**src/rtl/fetch_unit.sv**
```systemverilog
// IF stage plus IF/ID pipeline register: owns the PC, fetches from instruction memory,
// and redirects on branch/jump/illegal decisions made for the instruction held in ID.
module fetch_unit #(
  parameter logic [31:0] RESET_PC    = 32'h0000_0000,
  parameter logic [31:0] ILLEGAL_VEC = 32'h0000_0180
) (
  input  logic        clk,
  input  logic        rst,
  input  logic        stall,
  input  logic [1:0]  pcsource,
  output logic [31:0] imem_addr,
  input  logic [31:0] imem_rdata,
  input  logic        imem_ready,
  output logic [31:0] id_inst,
  output logic [31:0] id_pc4,
  output logic        id_valid,
  output logic [5:0]  id_op,
  output logic [5:0]  id_func,
  output logic        illegal
);

  typedef enum logic [1:0] {
    PCS_SEQ     = 2'b00,
    PCS_BRANCH  = 2'b01,
    PCS_JUMP    = 2'b10,
    PCS_ILLEGAL = 2'b11
  } pcsrc_e;

  typedef enum logic [1:0] {
    ACT_HOLD,
    ACT_REDIRECT,
    ACT_BUBBLE,
    ACT_FETCH
  } act_e;

  logic [31:0] pc_q, pc_d;
  logic [31:0] id_inst_q, id_inst_d;
  logic [31:0] id_pc4_q, id_pc4_d;
  logic        id_valid_q, id_valid_d;
  logic        illegal_q, illegal_d;

  logic [31:0] pc_plus4;
  logic [31:0] bpc;
  logic [31:0] jpc;
  pcsrc_e      eff_src;
  act_e        act;

  assign pc_plus4 = pc_q + 32'd4;
  assign bpc      = id_pc4_q + {{14{id_inst_q[15]}}, id_inst_q[15:0], 2'b00};
  assign jpc      = {id_pc4_q[31:28], id_inst_q[25:0], 2'b00};

  // A bubble in ID carries no decision, so its pcsource is treated as sequential.
  assign eff_src = id_valid_q ? pcsrc_e'(pcsource) : PCS_SEQ;

  always_comb begin
    act = ACT_FETCH;
    if (stall) begin
      act = ACT_HOLD;
    end else if (eff_src != PCS_SEQ) begin
      act = ACT_REDIRECT;
    end else if (!imem_ready) begin
      act = ACT_BUBBLE;
    end
  end

  always_comb begin
    pc_d       = pc_q;
    id_inst_d  = id_inst_q;
    id_pc4_d   = id_pc4_q;
    id_valid_d = id_valid_q;
    illegal_d  = 1'b0;
    case (act)
      ACT_HOLD: begin
      end
      ACT_REDIRECT: begin
        // The word fetched this cycle is on the wrong path and is dropped.
        id_inst_d  = 32'h0;
        id_pc4_d   = 32'h0;
        id_valid_d = 1'b0;
        case (eff_src)
          PCS_BRANCH: pc_d = bpc;
          PCS_JUMP:   pc_d = jpc;
          default: begin
            pc_d      = ILLEGAL_VEC;
            illegal_d = 1'b1;
          end
        endcase
      end
      ACT_BUBBLE: begin
        id_inst_d  = 32'h0;
        id_pc4_d   = 32'h0;
        id_valid_d = 1'b0;
      end
      default: begin
        id_inst_d  = imem_rdata;
        id_pc4_d   = pc_plus4;
        id_valid_d = 1'b1;
        pc_d       = pc_plus4;
      end
    endcase
  end

  always_ff @(posedge clk) begin
    if (rst) begin
      pc_q       <= RESET_PC;
      id_inst_q  <= 32'h0;
      id_pc4_q   <= 32'h0;
      id_valid_q <= 1'b0;
      illegal_q  <= 1'b0;
    end else begin
      pc_q       <= pc_d;
      id_inst_q  <= id_inst_d;
      id_pc4_q   <= id_pc4_d;
      id_valid_q <= id_valid_d;
      illegal_q  <= illegal_d;
    end
  end

  assign imem_addr = pc_q;
  assign id_inst   = id_inst_q;
  assign id_pc4    = id_pc4_q;
  assign id_valid  = id_valid_q;
  assign id_op     = id_inst_q[31:26];
  assign id_func   = id_inst_q[5:0];
  assign illegal   = illegal_q;

endmodule
```
**config.mk**
```make
export PLATFORM = asap7
export DESIGN_NAME = fetch_unit
export DESIGN_NICKNAME = d
export VERILOG_FILES = /design/src/rtl/fetch_unit.sv
export SDC_FILE = /design/constraint.sdc
export NUM_CORES = 1
export LEC_CHECK = 0
export ABC_AREA = 1
export BUFFER_PORTS_ARGS = -buffer_cell BUFx2_ASAP7_75t_R
export CAP_MARGIN = 5
export CORE_MARGIN = 2.5
export CORE_UTILIZATION = 45
export CORNER = BC
export CTS_BUF_LIST = BUFx8_ASAP7_75t_R BUFx16f_ASAP7_75t_R
export DETAILED_ROUTE_END_ITERATION = 6
export PLACE_DENSITY = 0.67
export SLEW_MARGIN = 20
export SYNTH_ARGS = -nofsm -noshare
export SYNTH_HDL_FRONTEND = slang
export SYNTH_SLANG_ARGS = --single-unit
```
**constraint.sdc**
```tcl
# times in ps, capacitances in fF
create_clock -name clk -period 315 [get_ports clk]
set_input_delay 15.75 -clock clk [delete_from_list [all_inputs] [get_ports clk]]
set_output_delay 15.75 -clock clk [all_outputs]
set_load 2 [all_outputs]
```
==> results of run 1 <==
## layout by cell type, fill, tap and decap left out, types with 2 or more instances in the layout
cell type	instances
AND2x4	5
NOR2x2	8
INVx3	2
OAI22x1	5
DFFHQNx1	98
NOR3x2	2
NAND3x1	10
INVx2	6
OA22x2	2
AOI21x1	92
NAND2x2	7
OAI21x1	56
NAND2x1	76
AO32x1	46
OA211x2	7
NOR3x1	3
AND3x1	14
OA21x2	48
BUFx3	17
XOR2x2	34
AND2x2	81
BUFx2	179
AO21x1	63
MAJx2	3
OR2x2	2
OR3x1	6
BUFx8	10
NOR2x1	85
XNOR2x2	21
XNOR2x1	2
AO22x1	3
INVx1	154
## power breakdown
group	switching [mW]	internal [mW]	leakage [nW]
clock	0.173	0.151	1.77
combinational	0.141	0.117	66.0
sequential	0.0215	0.496	16.0
## metrics by stage
step	cells	setup WS, ps
after detailed placement	1225	49.06
final	1272	47.34
after global routing	1272	39.67
after CTS	1270	50.21
after global placement	1225	52.43
after floorplan	1005	59.41
## sequential cells by signal, indices dropped and copies added (netlist names)
register,count
id_valid,1
illegal,1
id_inst,32
imem_addr,32
id_pc4,32
## layout make-up
class	count	share of cell area [%]
Clock buffer	10	1.342
Clock inverter	5	0.2796
Inverter	158	5.358
Multi-Input combinational cell	689	57.35
Sequential cell	98	21.92
Tap cell	116	2.595
Timing Repair Buffer	196	11.15
## worst max path at each step
stage	startpoint	endpoint	slack, ps	cells past startpoint
2_1_floorplan	id_inst[1]$_SDFFE_PP0N_	imem_addr[22]$_SDFFE_PP0N_	59	12
3_3_place_gp	id_inst[1]$_SDFFE_PP0N_	imem_addr[22]$_SDFFE_PP0N_	52	12
3_5_place_dp	id_inst[1]$_SDFFE_PP0N_	imem_addr[22]$_SDFFE_PP0N_	49	12
4_1_cts	id_inst[1]$_SDFFE_PP0N_	imem_addr[22]$_SDFFE_PP0N_	50	12
5_1_grt	id_inst[1]$_SDFFE_PP0N_	imem_addr[22]$_SDFFE_PP0N_	40	12
6_report	id_valid$_SDFFE_PP0N_	id_pc4[31]$_SDFFE_PP0N_	47	7
## cells in the mapped netlist (6+ instances only)
master / number / area share, %
DFFHQNx1: 98 / 25
BUFx2: 51 / 3.2
AND2x2: 81 / 6.1
XNOR2x2: 21 / 2.9
NAND2x1: 76 / 5.8
OAI21x1: 56 / 5.7
NOR2x1: 85 / 6.5
AOI21x1: 92 / 9.3
INVx1: 154 / 5.8
XOR2x2: 34 / 4.7
NOR2x2: 8 / 1.0
NAND2x2: 7 / 0.89
AO21x1: 63 / 4.8
OR3x1: 6 / 0.46
AO32x1: 46 / 4.7
AND3x1: 14 / 1.1
OA21x2: 48 / 4.3
NAND3x1: 10 / 1.4
OA211x2: 7 / 0.71
## cell families (layout without fill, tap and decap cells)
kind of cell	Yosys count	after routing	share of synthesized area (%)
compound gates	324	324	30.82
simple gates	303	303	25.42
buf+inv	218	369	10.34
flops	98	98	24.80
xor+xnor	58	58	8.110
fa+ha+maj	4	4	0.5187
## per-layer routing
layer	vias to the layer above	track usage, %	share of wire [%]
M6	0	0	0
M1	3564	-	-
M7	-	0	0
M3	654	16.40	45
M4	116	3.833	14
M2	4983	19.28	37
M5	0	2.169	4.1
## critical path: stages (launching register included)
cell	delay, ps
DFFHQNx1	44
AO21x1	22
BUFx3	31
AND2x2	40
INVx1	51
NOR2x1	20
AO21x1	18
AND2x2	15
==> flow_summary.toml, run 1 <==
[status]
outcome = "complete, no violations"

[route]
route.layer.m2.wl_um = 1175
first_pass_iters = 4
detail_route.drc_violations = 0
totalWireLength_um = 3179
initialDrtViolationCount = 168
route.detailed.vias_per_inst = 7.325
drt.antenna.violating_nets = 0
route.m3.wl_um = 1443
m4_wirelength_um = 430
vias = 9317
avgRoutedWirePerCell_um = 2.499

[yosys]
yosys_most_used_dff = "DFFHQNx1"
synth_fp_nets = 1044
seq_area_frac_synth_pct = 24.80
synth_async_sr_flop_share_pct = 0
synthesis.area_um2 = 115.2
synth.yosys.warnings = 1
yosys.cell_types.count = 42
postSynthAreaPerCell_um2 = 0.1147
syn_inst = 1005
ys_seq_elements = 98

[grt]
grt_usage_pct = 8.545
global_route.overflow_total = 0
grt_first_pass_wirelength_um = 4729
grt_pass1_vias = 8373
grt_start_max_net_pins = 44

[power_and_ir_drop]
power.total_mw = 1.099
p_per_area_nw_per_um2 = 8435
static-leakage-power_nw = 83.84
max-vdd-ir-drop_uv = 3982

[layout]
diodes = 0
area.growth.synth_to_final_pct = 13.11
fin_util_pct = 52.25
post_route_cells_drive_above_1_share_pct = 37.89
sequential_cell_area_um2 = 28.58
fillers = 1367
multiInputGateArea_um2 = 74.75
postLayoutCellArea_um2 = 130.3
finish.net_count = 1191

[floorplan]
floorplan.die.width_um = 21.00
core_um2 = 249.5
die_area_um2 = 441.1
io-pin-count = 148
row_count = 58
die_height_um = 21.00
floorplan.initialDensity_pct = 46.20

[critical_path]
worst-r2r-cell-count = 7
r2r_end = "id_pc4[31]$_SDFFE_PP0N_"
r2r_start = "id_valid$_SDFFE_PP0N_"
critical_path_peak_fanout = 39
timing.critical_path.to_type = "flop"
worst-r2r-setup-slack_ps = 47
critical_path_arrival_ps = 307
crit_type = "reg2reg"
startpoint_type = "flop"
cp.required_ps = 355

[sta]
max_freq_mhz = 3736
final_period_minus_worst_setup_slack_ps = 267.7
finalSetupViolations = 0
max_slew.worst_pin.slew_ps = 109.1
fin_skew_ps = 4.962
period_share_pct = 84.97
timing.final.hold_violations = 0
totalNegativeSetupSlack_ps = 0
setup_repair_after_global_routing_missed_its_margin = "no"
holdWs_ps = 1.118
maxSlewViolCount = 0
max_slew_margin_pct = 65.92

[clocking]
post_cts_resize_count = 0
cts.root.buffer_cell = "BUFx8"
tritoncts = "done"
worst_setup_hold_path_clk_slew_ps = 15
cts_inserted_buffers = 9
clock_path_buffers = 2
worstSkewPairLatency_ps = 45
postCtsSetupBuffers = 0
ctsHoldBuffers = 30
ctsHtreeMaxLevel = 3
tritoncts_num_sinks = 98

[worst_hold_path]
hp-start = "imem_rdata[1]"
hp-class = "in2reg"
holdPathEnd = "id_inst[1]$_SDFFE_PP0N_"
hold-path-cell-count = 3

[place]
hpwl_um = 2536
globalplace.congestion = 0.5735
port_buffers = 147
postPlaceCellArea_um2 = 125.9

[flow_run]
max_cap_viol_count = 0
No activity file was read; power rests on OpenSTA's default activity.
==> inputs of run 2 (changes only) <==
--- a/config.mk
+++ b/config.mk
@@ -5,7 +5,7 @@
 export SDC_FILE = /design/constraint.sdc
 export NUM_CORES = 1
 export LEC_CHECK = 0
-export ABC_AREA = 1
+export ABC_AREA = 0
 export BUFFER_PORTS_ARGS = -buffer_cell BUFx2_ASAP7_75t_R
 export CAP_MARGIN = 5
 export CORE_MARGIN = 2.5
@@ -13,7 +13,7 @@
 export CORNER = BC
 export CTS_BUF_LIST = BUFx8_ASAP7_75t_R BUFx16f_ASAP7_75t_R
 export DETAILED_ROUTE_END_ITERATION = 6
-export PLACE_DENSITY = 0.67
+export PLACE_DENSITY = 0.68
 export SLEW_MARGIN = 20
 export SYNTH_ARGS = -nofsm -noshare
 export SYNTH_HDL_FRONTEND = slang
==> constraint.sdc (replaced) <==
# times in ps, capacitances in fF
create_clock -name clk -period 270 [get_ports clk]
set_input_delay 13.5 -clock clk [delete_from_list [all_inputs] [get_ports clk]]
set_output_delay 13.5 -clock clk [all_outputs]
set_load 2 [all_outputs]
==> flow_summary.toml, run 2 <==
[route]
drt.antenna.violating_nets = 0
route.detailed.vias_per_inst = 7.602
initialDrtViolationCount = 190
totalWireLength_um = 3092
vias = 9609
avgRoutedWirePerCell_um = 2.446
detail_route.drc_violations = 0
first_pass_iters = 4

[critical_path]
timing.critical_path.to_type = "flop"
cp.required_ps = 310
critical_path_peak_fanout = 5
crit_type = "reg2reg"
critical_path_arrival_ps = 338
startpoint_type = "flop"

[layout]
area.growth.synth_to_final_pct = 22.31
diodes = 0
top_library_cells_by_usage_in_the_layout_fill_and_taps_aside = "179 x BUFx2, 113 x INVx1, 107 x BUFx3"
finish.net_count = 1186
layout.cells.most_common = "BUFx2"
fillers = 1305
post_route_cells_drive_above_1_share_pct = 53.13
sequential_cell_area_um2 = 28.58
multiInputGateArea_um2 = 69.04
fin_util_pct = 56.82

[sta]
fin_skew_ps = 3.926
final_period_minus_worst_setup_slack_ps = 298.0
max_slew_margin_pct = 62.81
timing.final.hold_violations = 0
max_freq_mhz = 3356
setup_repair_after_global_routing_missed_its_margin = "yes"
worst_slack_ps = -27.97
period_share_pct = 110.4
holdWs_ps = 1.917
maxSlewViolCount = 0
max_slew.worst_pin.slew_ps = 119.0
finalSetupViolations = 20

[yosys]
synth_async_sr_flop_share_pct = 0
ys_seq_elements = 98
fraction_of_the_mapped_netlist_area_in_compound_gates_pct = 27.93
synth.yosys.warnings = 1
seq_area_frac_synth_pct = 26.34
main_combinational_cell_family_by_area_after_synthesis = "compound AO/OA/AOI/OAI gates"
synth_fp_nets = 960
yosys.cell_types.count = 41
syn_inst = 921
yosys.area_share.xor_xnor_pct = 9.031
synth-simple-area-share_pct = 25.09
yosys_most_used_dff = "DFFHQNx1"
post-synth-top-count-cell = "INVx1"
synth_top_area_cell = "DFFHQNx1"
postSynthAreaPerCell_um2 = 0.1178
netlist_top_cells_count = "116 x INVx1, 98 x DFFHQNx1, 90 x AND2x2"
synthesis.area_um2 = 108.5
adder_and_majority_gate_portion_of_the_synthesized_area_pct = 1.156
netlist_top_cells_area = "DFFHQNx1 26%, AND2x2 7.3%, AO32x1 7.2%, XNOR2x2 6.1%, BUFx2 5.4%"
netlist.area_leader.share_pct = 26.34

[floorplan]
row_count = 56
floorplan.die.width_um = 20.53
io-pin-count = 148
die_area_um2 = 421.4
die_height_um = 20.53
core_um2 = 233.5
floorplan.initialDensity_pct = 46.46

[clocking]
tritoncts_num_sinks = 98
worstSkewPairLatency_ps = 45
ctsHtreeMaxLevel = 3
clock_path_buffers = 2
worst_setup_hold_path_clk_slew_ps = 16
tritoncts = "done"
cts.root.buffer_cell = "BUFx8"
cts_inserted_buffers = 9

[worst_hold_path]
hp-class = "in2reg"

[power_and_ir_drop]
power.total_mw = 1.243
max-vdd-ir-drop_uv = 3331
static-leakage-power_nw = 102.3
p_per_area_nw_per_um2 = 9365

[grt]
global_route.overflow_total = 0
grt_pass1_vias = 8477
grt_usage_pct = 8.468
grt_start_max_net_pins = 47
grt_first_pass_wirelength_um = 4622

[status]
violations_in_the_final_reports = "negative setup slack"
outcome = "complete, but fails checks"

[place]
port_buffers = 147
globalplace.congestion = 0.5828
pre_cts_slack_ps = -40.36
hpwl_um = 2337

[flow_run]
max_cap_viol_count = 0
-- run 2: cell count changes after synthesis, sizes merged, moves of 21 or more --
cell	before	now
NAND2	83	44
OR3	6	46
NOR2	93	18
BUF	60	83
OR2	2	31
INV	158	116
AOI21	92	9
OAI21	56	20
AO32	46	67
-- run 2: layout make-up --
class                      instances  share of cell area (%)
tap                              112                   2.461
clock buffer                       9                   1.187
clock inverter                     7                  0.7252
timing repair buffer             298                   18.21
sequential                        98                   21.54
multi-input combinational        624                   52.03
inverter                         116                   3.857
-- run 2: worst max-delay path, cell delays in order, from the launching register on --
cell      delay (ps)
DFFHQNx1          39
OR5x1             37
OR5x1             39
OR4x1             30
OR5x1             36
OR4x2             37
OR2x2             23
XNOR2x1           14
AO32x1            24
AND2x4            14
-- run 2: final timing paths --
| check | startpoint | endpoint | slack, ps | depth (start not counted) |
|---|---|---|---|---|
| hold / removal | stall | id_pc4[13]$_SDFFE_PP0N_ | 2 | 4 |
| hold reg to reg | imem_addr[0]$_SDFFE_PP0P_ | imem_addr[0]$_SDFFE_PP0P_ | 49 | 2 |
| setup reg to reg | imem_addr[6]$_SDFFE_PP0N_ | id_pc4[31]$_SDFFE_PP0N_ | -28 | 9 |
| setup / recovery | imem_addr[6]$_SDFFE_PP0N_ | id_pc4[31]$_SDFFE_PP0N_ | -28 | 9 |
-- run 2: what timing repair did --
item                                   4_1_cts  5_1_grt
hold buffers                                32        0
endpoints found under the hold margin       32        0
pin swaps                                   19       23
setup endpoints to repair                   16       24
gates cloned                                 0        0
resized for setup                            3       20
setup buffers                                8       12
-- run 2: cell families (layout without fill, tap and decap cells) --
group,after synthesis,after routing
simple gates,297,297
compound gates,257,257
buf+inv,199,430
flops,98,98
xor+xnor,61,61
fa+ha+maj,9,9
-- run 2: power breakdown --
group,internal (mW),total [mW],leakage [nW],switching [mW]
clock,0.174,0.406,1.97,0.232
sequential,0.570,0.584,16.1,0.0141
combinational,0.126,0.252,84.2,0.127
-- run 2: metrics by stage --
step | TNS, ps | instances | instance area (um2)
after floorplan | -787.2 | 921 | 108.5
after global placement | -256.0 | 1196 | 125.1
after detailed placement | -308.8 | 1196 | 125.1
after CTS | -278.9 | 1252 | 130.8
after global routing | -478.5 | 1264 | 132.7
final | -312.8 | 1264 | 132.7
-- run 2: metal layers --
metal  vias up  track usage, %  routed length, um
M1        3665               -                  -
M2        5146           18.24               1105
M3         674           17.11               1502
M4         122           3.418                382
M5           2           2.298                101
M6           0               0                  0
M7           -               0                  0
